--- src/rtl/dff_pipe_pkg.sv ---
// rtl/dff_pipe_pkg.sv - shared types, defaults and helpers for the dff_pipe delay pipeline
package dff_pipe_pkg;

  localparam int DFLT_WIDTH = 8;
  localparam int DFLT_DEPTH = 3;

  // Stage record at the default width; the stages themselves are width-parametrised
  typedef struct packed {
    logic [DFLT_WIDTH-1:0] data;
    logic [DFLT_WIDTH-1:0] data_n;
    logic                  valid;
  } stage_t;

  function automatic int clog2_occ(input int depth);
    return (depth < 1) ? 1 : $clog2(depth + 1);
  endfunction

endpackage

--- src/rtl/dff_pipe_if.sv ---
// rtl/dff_pipe_if.sv - producer/consumer handshake bundle for dff_pipe
interface dff_pipe_if
  import dff_pipe_pkg::*;
#(
  parameter int WIDTH = DFLT_WIDTH
);

  logic             Flush;
  logic [WIDTH-1:0] In_data;
  logic             In_valid;
  logic             In_ready;
  logic [WIDTH-1:0] Out_data;
  logic [WIDTH-1:0] Out_data_n;
  logic             Out_valid;
  logic             Out_ready;

  modport master (
    output Flush, In_data, In_valid, Out_ready,
    input  In_ready, Out_data, Out_data_n, Out_valid
  );

  modport slave (
    input  Flush, In_data, In_valid, Out_ready,
    output In_ready, Out_data, Out_data_n, Out_valid
  );

endinterface

--- src/rtl/dff_pipe_stage.sv ---
// rtl/dff_pipe_stage.sv - one register stage: async reset, flush, bubble-collapsing ready
module dff_pipe_stage
  import dff_pipe_pkg::*;
#(
  parameter int               WIDTH   = DFLT_WIDTH,
  parameter logic [WIDTH-1:0] RST_VAL = {WIDTH{1'b0}},
  parameter bit               CLK_NEG = 1'b1
) (
  input  logic             Clk,
  input  logic             Rst,
  input  logic             Flush,
  input  logic [WIDTH-1:0] up_data,
  input  logic             up_valid,
  input  logic             dn_ready,
  output logic             ready,
  output logic [WIDTH-1:0] data,
  output logic [WIDTH-1:0] data_n,
  output logic             valid
);

  logic [WIDTH-1:0] data_d;
  logic [WIDTH-1:0] data_n_d;
  logic             valid_d;

  assign ready = ~valid | dn_ready;

  always_comb begin
    data_d   = data;
    data_n_d = data_n;
    valid_d  = valid;
    if (Flush) begin
      data_d   = RST_VAL;
      data_n_d = ~RST_VAL;
      valid_d  = 1'b0;
    end else if (ready) begin
      data_d   = up_data;
      data_n_d = ~up_data;
      valid_d  = up_valid;
    end
  end

  generate
    if (CLK_NEG) begin : g_neg
      always_ff @(negedge Clk or posedge Rst) begin
        if (Rst) begin
          data   <= RST_VAL;
          data_n <= ~RST_VAL;
          valid  <= 1'b0;
        end else begin
          data   <= data_d;
          data_n <= data_n_d;
          valid  <= valid_d;
        end
      end
    end else begin : g_pos
      always_ff @(posedge Clk or posedge Rst) begin
        if (Rst) begin
          data   <= RST_VAL;
          data_n <= ~RST_VAL;
          valid  <= 1'b0;
        end else begin
          data   <= data_d;
          data_n <= data_n_d;
          valid  <= valid_d;
        end
      end
    end
  endgenerate

endmodule

--- src/rtl/dff_pipe.sv ---
// rtl/dff_pipe.sv - DEPTH-stage valid/ready register pipeline with registered complement output
// Optional Occupancy output when DFF_PIPE_OCC_EN is defined.
module dff_pipe
  import dff_pipe_pkg::*;
#(
  parameter int               WIDTH   = DFLT_WIDTH,
  parameter int               DEPTH   = DFLT_DEPTH,
  parameter logic [WIDTH-1:0] RST_VAL = {WIDTH{1'b0}},
  parameter bit               CLK_NEG = 1'b1
) (
  input  logic Clk,
  input  logic Rst,
`ifdef DFF_PIPE_OCC_EN
  output logic [clog2_occ(DEPTH)-1:0] Occupancy,
`endif
  dff_pipe_if.slave bus
);

  // Index i is the upstream of stage i; index DEPTH is the pipe output
  logic [WIDTH-1:0] chain_data  [DEPTH+1];
  logic             chain_valid [DEPTH+1];
  logic             chain_ready [DEPTH+1];
  logic [WIDTH-1:0] stage_data_n [DEPTH];

  assign chain_data[0]      = bus.In_data;
  assign chain_valid[0]     = bus.In_valid;
  assign chain_ready[DEPTH] = bus.Out_ready;

  generate
    for (genvar i = 0; i < DEPTH; i++) begin : g_stage
      dff_pipe_stage #(
        .WIDTH   (WIDTH),
        .RST_VAL (RST_VAL),
        .CLK_NEG (CLK_NEG)
      ) u_stage (
        .Clk      (Clk),
        .Rst      (Rst),
        .Flush    (bus.Flush),
        .up_data  (chain_data[i]),
        .up_valid (chain_valid[i]),
        .dn_ready (chain_ready[i+1]),
        .ready    (chain_ready[i]),
        .data     (chain_data[i+1]),
        .data_n   (stage_data_n[i]),
        .valid    (chain_valid[i+1])
      );
    end
  endgenerate

  assign bus.In_ready   = chain_ready[0] & ~bus.Flush;
  assign bus.Out_data   = chain_data[DEPTH];
  assign bus.Out_data_n = stage_data_n[DEPTH-1];
  assign bus.Out_valid  = chain_valid[DEPTH];

`ifdef DFF_PIPE_OCC_EN
  localparam int OCC_W = clog2_occ(DEPTH);

  logic [OCC_W-1:0] occ_d;
  logic             in_xfer;
  logic             out_xfer;

  assign in_xfer  = bus.In_valid & bus.In_ready;
  assign out_xfer = bus.Out_valid & bus.Out_ready;

  // Valid words are conserved inside the chain, so only the two ends move the count
  always_comb begin
    occ_d = Occupancy;
    if (bus.Flush) begin
      occ_d = '0;
    end else begin
      occ_d = Occupancy + OCC_W'(in_xfer) - OCC_W'(out_xfer);
    end
  end

  generate
    if (CLK_NEG) begin : g_occ_neg
      always_ff @(negedge Clk or posedge Rst) begin
        if (Rst) Occupancy <= '0;
        else     Occupancy <= occ_d;
      end
    end else begin : g_occ_pos
      always_ff @(posedge Clk or posedge Rst) begin
        if (Rst) Occupancy <= '0;
        else     Occupancy <= occ_d;
      end
    end
  endgenerate
`endif

endmodule

--- src/flat_wrapper.sv ---
// flat-port wrapper written by rule: the top's interface ports become plain ports
module dff_pipe_flat import dff_pipe_pkg::*;
#(
  parameter int               WIDTH   = DFLT_WIDTH,
  parameter int               DEPTH   = DFLT_DEPTH,
  parameter logic [WIDTH-1:0] RST_VAL = {WIDTH{1'b0}},
  parameter bit               CLK_NEG = 1'b1
)
  (Clk, Rst, bus_Flush, bus_In_data, bus_In_valid, bus_Out_ready, bus_In_ready, bus_Out_data, bus_Out_data_n, bus_Out_valid);
  dff_pipe_if #(.WIDTH(WIDTH)) bus_i ();
  input  logic Clk;
  input  logic Rst;
  input wire logic [$bits(bus_i.Flush)-1:0] bus_Flush;
  input wire logic [$bits(bus_i.In_data)-1:0] bus_In_data;
  input wire logic [$bits(bus_i.In_valid)-1:0] bus_In_valid;
  input wire logic [$bits(bus_i.Out_ready)-1:0] bus_Out_ready;
  output wire logic [$bits(bus_i.In_ready)-1:0] bus_In_ready;
  output wire logic [$bits(bus_i.Out_data)-1:0] bus_Out_data;
  output wire logic [$bits(bus_i.Out_data_n)-1:0] bus_Out_data_n;
  output wire logic [$bits(bus_i.Out_valid)-1:0] bus_Out_valid;
  assign bus_i.Flush = bus_Flush;
  assign bus_i.In_data = bus_In_data;
  assign bus_i.In_valid = bus_In_valid;
  assign bus_i.Out_ready = bus_Out_ready;
  assign bus_In_ready = bus_i.In_ready;
  assign bus_Out_data = bus_i.Out_data;
  assign bus_Out_data_n = bus_i.Out_data_n;
  assign bus_Out_valid = bus_i.Out_valid;
  dff_pipe #(.WIDTH(WIDTH), .DEPTH(DEPTH), .RST_VAL(RST_VAL), .CLK_NEG(CLK_NEG)) u_core (.Clk(Clk), .Rst(Rst), .bus(bus_i));
endmodule
--- config.mk ---
export PLATFORM = ihp-sg13g2
export DESIGN_NAME = dff_pipe_flat
export DESIGN_NICKNAME = d
export VERILOG_FILES = /design/src/rtl/dff_pipe_pkg.sv /design/src/rtl/dff_pipe_if.sv /design/src/rtl/dff_pipe_stage.sv /design/src/rtl/dff_pipe.sv /design/src/flat_wrapper.sv
export SDC_FILE = /design/constraint.sdc
export NUM_CORES = 1
export LEC_CHECK = 0
export ABC_AREA = 0
export BUFFER_PORTS_ARGS = -buffer_cell sg13g2_buf_2
export CAP_MARGIN = 5
export CORE_MARGIN = 20
export CORE_UTILIZATION = 30
export DETAILED_ROUTE_END_ITERATION = 12
export GPL_TIMING_DRIVEN = 0
export SETUP_SLACK_MARGIN = 0.4
export SLEW_MARGIN = 20
export SYNTH_ARGS = -nofsm -noshare
export SYNTH_HDL_FRONTEND = slang
export SYNTH_SLANG_ARGS = --single-unit
--- constraint.sdc ---
create_clock -name Clk -period 1.8 [get_ports Clk]
set_input_delay 0.09 -clock Clk [delete_from_list [all_inputs] [get_ports Clk]]
set_output_delay 0.09 -clock Clk [all_outputs]
set_load 0.05 [all_outputs]
; Word-level counts from Yosys, hierarchy flattened
; Index checks and enable logic that the tools add are counted.
[totals]
ff_bits = 35
latchBits = 0
ram_bits = 0
romBits = 0
output_inout_bits = 18
elab_cells = 33
mem_count = 0
[op_classes]
n_addsub = 0
n_mul = 0
n_div = 0
order_cmp = 0
n_eq_ne = 0
shifts = 0
n_mux = 14
bitwise = 9
reduce_logical = 3
[op_table]
columns = operator, n
row1 = 8-bit 2-to-1 mux, 8
row2 = 8-bit inverter, 1
row3 = 1-bit 2-to-1 mux, 6
row4 = 2-bit nonzero test, 3
row5 = 1-bit inverter, 4
row6 = 1-bit bitwise OR, 3
row7 = 1-bit AND, 1

; Depth between registers and ports, before layout
; Gate-level depths: netlist of run 1.
[depth]
word_depth = 6
mapped_depth = 5
depth_no_buf = 3

; By module
; A second synthesis of run 1 with hierarchy kept.
[hier_totals]
cells_unflattened = 229
area_unflattened_um2 = 4677.5
[by_module_without_submodules]
columns = mod, instances, cells_per_inst, area_each_um2, seq_area_each_um2
row1 = dff_pipe_stage, 3, 76, 1554.9, 832.8
row2 = dff_pipe, 1, 1, 12.7, 0.0

==> results of run 1 <==
power by group through the flow:
stage / registers, uW / clock network (uW) / logic, uW
5_1_grt: 1100 / 655 / 183
3_5_place_dp: 1100 / 85.2 / 106
4_1_cts: 1090 / 550 / 147
6_report: 1100 / 570 / 173
3_3_place_gp: 1100 / 85.2 / 98.9
2_1_floorplan: 1100 / 85.2 / 72.1
tightest hold or removal path, delay by kind of cell (launching register included):
family,cells,cell delay (ns)
flops,1,0.17
buf+inv,1,0.03
compound gates,1,0.05
area by class of cell:
type                       count  area [um^2]  share of cell area
buffer                        16          307              0.0626
clock buffer                   9          131              0.0267
clock inverter                40          218              0.0444
multi-input combinational     80          920               0.188
inverter                      12         85.3              0.0174
timing repair buffer          85         1500               0.307
sequential                    35         1740               0.354
sequential cells by signal, indices dropped and copies added, names as in the netlist:
name and cells:
u_core.g_stage.u_stage.valid 3, u_core.g_stage.u_stage.data_n 8, u_core.g_stage.u_stage.data 24
through the flow:
step	instance area [um^2]	power (uW)	setup WS (ns)	TNS [ns]
floorplan	2860	1260	-0.0144	-0.0144
global placement	3120	1280	0.00495	0
detailed placement	3220	1290	-0.383	-7.19
CTS	4350	1790	-0.256	-0.256
global route	4900	1930	-0.315	-5.44
finish	4900	1840	-0.271	-4.83
logic make-up (layout without fill, tap and decap cells):
| logic type | count (synthesis) | count (layout) | synth area share |
|---|---|---|---|
| and+or+nand+nor | 45 | 45 | 0.135 |
| muxes | 16 | 16 | 0.105 |
| AOI/OAI and AO/OA | 19 | 19 | 0.0623 |
| buffers and inverters | 29 | 162 | 0.0781 |
| DFF | 35 | 35 | 0.620 |
synthesized netlist by cell type (all sizes together):
cell     n
nor2b   18
a21oi   18
nand3    1
nand2b   1
nand2   24
dfrbpq  35
inv     13
buf     16
mux2    16
nand3b   1
o21ai    1
worst max-delay path by stage:
stage | slack, ns | end | cells after the start
floorplan | -0.01 | bus_In_ready | 5
global placement | 0.005 | bus_In_ready | 6
detailed placement | -0.38 | bus_In_ready | 8
CTS | -0.26 | bus_In_ready | 8
global route | -0.31 | bus_In_ready | 8
finish | -0.27 | u_core.g_stage[1].u_stage.data[1]$_DFFE_NP0P_ | 16
what timing repair did:
action	CTS	global route
gates resized for setup	95	53
pin swaps	0	10
cloned	0	0
endpoints found under the setup margin	77	51
setup buffers	24	18
per-layer routing:
metal | vias to the layer above | GRT usage
Metal1 | 743 | -
Metal2 | 551 | 0.120
Metal3 | 4 | 0.0695
Metal4 | 0 | 0
Metal5 | - | 0
==> flow_metrics.tcl, run 1 <==
set metrics [dict create \
    cp-startpoint "bus_Out_ready" \
    cts_buffers 9 \
    top_layer_used "Metal4" \
    hold_buffers 0 \
    fanout_violations 0 \
    drv_slew 0 \
    core_um2 8670 \
    ys_ff_latch 35 \
    finalNetCount 287 \
    holdPathEnd "u_core.g_stage[1].u_stage.valid$_DFFE_NP0P_" \
    power_density_nw_per_um2 375 \
    p_leak_uw 0.293 \
    wl_metal4_um 10 \
    slowest_delay_ns 0.13 \
    timing.critical_path.cells "buf_8, nor2b_2, buf_8, buf_16, buf_1, buf_8, buf_8, buf_8, buf_8, buf_8, buf_16, buf_16, nand3b_1, buf_4, buf_16, mux2_1" \
    maxCapViolCount 0 \
    cts_max_level 3 \
    grt_start_max_net_pins 9 \
    ys_types 14 \
    routed_wl_um 6230 \
    dieWidth_um 136 \
    p_switching_uw 398 \
    grt_pass1_vias 1326 \
    die-area_um2 18500 \
    cts-root-buf "buf_4" \
    clk_pin_slew_ns 0.03 \
    tapCellCount 0 \
    io_pins 31 \
    irDropWorstVdd_uv 3030 \
    worstSetupPathType "in2reg" \
    cpLargestDelayFamily "buffers and inverters" \
    instances_no_fill 277 \
    drt-vias-per-instance 4.69 \
    clockBufferDepth 2 \
    final_hold_viol_count 0 \
    r2r_end "u_core.g_stage[1].u_stage.data[4]$_DFFE_NP0P_" \
    areaGrowthSynthToFinish_pct 77.2 \
    worstHoldStart "u_core.g_stage[0].u_stage.valid$_DFFE_NP0P_" \
    setup_viol 24 \
    initial_utilization 0.319 \
    hold_depth 2 \
    portBuffers 29 \
    layout_commonest_cell "inv_1" \
    drive_gt1_frac 0.433 \
    gp_congestion 0.487 \
    crit_top_cell "buf_8" \
    dp_cells 187 \
    synth.avg_cell_area_um2 19.2 \
    cp-start-kind "input pin" \
    num_rows 24 \
    finish.utilization 0.565 \
    antennaDiodeCount 0 \
    grt_setup_unrepaired "yes" \
    most-common-layout-cells "inv_1, buf_8, buf_1, dfrbpq_1, buf_2" \
    maxSlewHeadroom 0.927 \
    wl_metal2_um 3680 \
    status "finished, violations left" \
    firstDrtPassIters 4 \
    ys_seq_area_frac 0.620 \
    metal3_wirelength_um 2540 \
    ys_warn_count 1 \
    syn_inst 144 \
    arrival_ns 1.27 \
    num_vias 1298 \
    critPathBufInv 13 \
    grt_usage 0.0458 \
    dp_hpwl_um 3620 \
    finalWorstSetupSlack_ns -0.271 \
    drt_iter0_markers 75 \
    violations "negative setup slack" \
    fillerInstances 438 \
    cts.sinks 35 \
    cp_max_fo 8 \
    worstMarginPinSlew_ns 0.184 \
    netSwitchingFraction 0.216 \
    synth_nets 157 \
    hp-class "reg2reg" \
    power.share.clock 0.310 \
    syn_area_um2 2770 \
    seq_power_share 0.596 \
    reg2reg_slack_ns 0.33 \
    skew_ns 0.0140 \
    synth_area_leader_cell "dfrbpq_1" \
    whs_ns 0.288 \
    die_h_um 136 \
    cts_tree "built" \
    antenna_left 0 \
    clk_latency_ns 0.23 \
    wl_per_cell_um 22.5 \
    grt_pass1_wl_um 8840 \
    r2r_cells 15 \
    synth.top_cell.area_share 0.620 \
    overflow 0 \
    p_int_uw 1440 \
    cp_slowest_cell "mux2_1" \
    antenna_found_initial 0 \
    critical_path_required_ns 1.00 \
    r2r-start "u_core.g_stage[2].u_stage.valid$_DFFE_NP0P_" \
    synth.area.top_cells "dfrbpq_1, mux2_1, nand2_1, a21oi_1, nor2b_1" \
    end_kind "flip-flop" \
    drc 0 \
    power_frac_comb 0.094 \
]
(Power assumes the default switching activity.)
==> inputs of run 2 (changes only) <==
--- a/config.mk
+++ b/config.mk
@@ -12,3 +12,5 @@
 export CORE_UTILIZATION = 30
+export CTS_BUF_LIST = sg13g2_buf_8
 export DETAILED_ROUTE_END_ITERATION = 12
+export GPL_ROUTABILITY_DRIVEN = 0
 export GPL_TIMING_DRIVEN = 0
--- a/constraint.sdc
+++ b/constraint.sdc
@@ -3,2 +3,2 @@
 set_output_delay 0.09 -clock Clk [all_outputs]
-set_load 0.05 [all_outputs]
+set_load 0.02 [all_outputs]
==> run 2 against run 1 <==
Effect of this change:
- the flow still finishes with violations (negative setup slack)
- largest power group unchanged
- non-clock buffer count up 1
- clock-buffer cell count unchanged
- final cell count up 0.36%
- flip-flop and latch count unchanged
- first-iteration DRC count up 13%
- die area unchanged
- sequential power about the same
- worst hold slack better by 0.0052 ns
==> flow_metrics.tcl, run 2 (synthesis results as in run 1) <==
set metrics [dict create \
    critPathBufInv 5 \
    finalNetCount 288 \
    violations "negative setup slack" \
    antennaDiodeCount 0 \
    fanout_violations 0 \
    grt_pass1_vias 1328 \
    core_um2 8670 \
    maxSlewHeadroom 0.929 \
    path_depth 8 \
    dieWidth_um 136 \
    instances_no_fill 278 \
    setup_viol 23 \
    die-area_um2 18500 \
    metal3_wirelength_um 2530 \
    cts_tree "built" \
    drc 0 \
    antenna_left 0 \
    cp_slowest_cell "dfrbpq_2" \
    tapCellCount 0 \
    cts-root-buf "buf_8" \
    p_leak_uw 0.287 \
    drv_slew 0 \
    irDropWorstVdd_uv 4360 \
    initial_utilization 0.319 \
    drive_gt1_frac 0.424 \
    reg_top3 "u_core.g_stage.u_stage.data x24, u_core.g_stage.u_stage.data_n x8, u_core.g_stage.u_stage.valid x3" \
    skew_ns 0.0157 \
    wl_per_cell_um 22.3 \
    num_vias 1310 \
    cp-start-kind "flip-flop" \
    grt_usage 0.0453 \
    critical_path_required_ns 1.71 \
    wl_metal2_um 3630 \
    dp_cells 187 \
    design_area_um2 5050 \
    cts_max_level 3 \
    dp_slack_ns -0.344 \
    overflow 0 \
    hp-class "reg2reg" \
    cts.sinks 35 \
    end_kind "output port" \
    grt_setup_unrepaired "yes" \
    areaGrowthSynthToFinish_pct 82.7 \
    antenna_found_initial 0 \
    cp_max_fo 2 \
    dp_hpwl_um 3620 \
    firstDrtPassIters 4 \
    layout_commonest_cell "inv_1" \
    maxCapViolCount 0 \
    cpLargestDelayFamily "buffers and inverters" \
    clk_latency_ns 0.21 \
    arrival_ns 1.94 \
    routed_wl_um 6200 \
    wl_metal4_um 42 \
    endpoint "bus_In_ready" \
    most-common-layout-cells "inv_1, buf_8, buf_1, dfrbpq_1, buf_2" \
    top_layer_used "Metal4" \
    die_h_um 136 \
    num_rows 24 \
    power_density_nw_per_um2 403 \
    place_area_um2 3220 \
    clk_pin_slew_ns 0.03 \
    worstMarginPinSlew_ns 0.177 \
    drt_iter0_markers 85 \
    cts_buffers 9 \
    grt_pass1_wl_um 8830 \
    r2r_cells 14 \
    largest_register_ffs 24 \
    io_pins 31 \
    status "finished, violations left" \
    grt_start_max_net_pins 9 \
    portBuffers 29 \
    finalWorstSetupSlack_ns -0.234 \
    final_hold_viol_count 0 \
    slowest_delay_ns 0.18 \
    cp-startpoint "u_core.g_stage[2].u_stage.valid$_DFFE_NP0P_" \
    drt-vias-per-instance 4.71 \
    clockBufferDepth 2 \
    regMostFlops "u_core.g_stage.u_stage.data" \
    timing.critical_path.cells "nor2b_2, buf_8, buf_16, nand3_1, buf_4, buf_16, nor2b_2, buf_8" \
    r2r_end "u_core.g_stage[1].u_stage.data[1]$_DFFE_NP0P_" \
    worstSetupPathType "reg2out" \
    reg2reg_slack_ns 0.39 \
    r2r-start "u_core.g_stage[2].u_stage.valid$_DFFE_NP0P_" \
]
-- run 2: metal layers --
layer   global-route usage  up-vias
Metal1                   -      748
Metal2               0.118      554
Metal3              0.0687        8
Metal4                   0        0
Metal5                   0        -
-- run 2: worst min-delay path by stage --
| stage | from | endpoint | slack (ns) | depth (start not counted) |
|---|---|---|---|---|
| 6_report | u_core.g_stage[0].u_stage.valid$_DFFE_NP0P_ | u_core.g_stage[1].u_stage.valid$_DFFE_NP0P_ | 0.29 | 2 |
| 5_1_grt | u_core.g_stage[0].u_stage.valid$_DFFE_NP0P_ | u_core.g_stage[1].u_stage.valid$_DFFE_NP0P_ | 0.29 | 2 |
| 4_1_cts | u_core.g_stage[0].u_stage.valid$_DFFE_NP0P_ | u_core.g_stage[1].u_stage.valid$_DFFE_NP0P_ | 0.29 | 2 |
| 3_5_place_dp | u_core.g_stage[0].u_stage.valid$_DFFE_NP0P_ | u_core.g_stage[1].u_stage.valid$_DFFE_NP0P_ | 0.28 | 2 |
| 3_3_place_gp | u_core.g_stage[0].u_stage.valid$_DFFE_NP0P_ | u_core.g_stage[1].u_stage.valid$_DFFE_NP0P_ | 0.27 | 2 |
| 2_1_floorplan | u_core.g_stage[0].u_stage.valid$_DFFE_NP0P_ | u_core.g_stage[1].u_stage.valid$_DFFE_NP0P_ | 0.27 | 2 |
-- run 2: worst reg2reg max path, stage by stage, from the launching register on --
cell and delay [ns]:
dfrbpq_2 0.18, nor2b_2 0.11, buf_8 0.09, buf_16 0.06, buf_1 0.08, buf_8 0.08
buf_8 0.06, buf_8 0.06, buf_8 0.06, buf_16 0.06, buf_16 0.06, nand3b_1 0.08
buf_4 0.10, buf_16 0.08, mux2_1 0.13
-- run 2: through the flow --
stage | utilization | total power (uW) | hold slack [ns] | TNS [ns]
6_report | 0.583 | 2030 | 0.293 | -3.68
5_1_grt | 0.583 | 2130 | 0.293 | -4.39
4_1_cts | 0.516 | 2000 | 0.287 | -0.232
3_5_place_dp | 0.372 | 1280 | 0.280 | -7.15
3_3_place_gp | 0.360 | 1270 | 0.272 | 0
2_1_floorplan | - | 1240 | 0.269 | 0
-- run 2: repair_timing --
action	4_1_cts	5_1_grt
resized for setup	78	54
hold buffers	0	0
pin swaps	0	14
setup endpoints to repair	77	52
setup buffers	24	19
-- run 2: power by group --
part,switching [uW],internal [uW]
sequential,8.02,1090
clock,332,436
combinational,61.0,107
total,401,1630
-- run 2: layout make-up --
| class | count | area [um^2] |
|---|---|---|
| clock buffer | 9 | 212 |
| timing repair buffer | 86 | 1560 |
| fill | 438 | 3610 |
| sequential | 35 | 1740 |
| inverter | 12 | 85.3 |
| buffer | 16 | 328 |
| clock inverter | 40 | 218 |
| multi-input combinational | 80 | 911 |
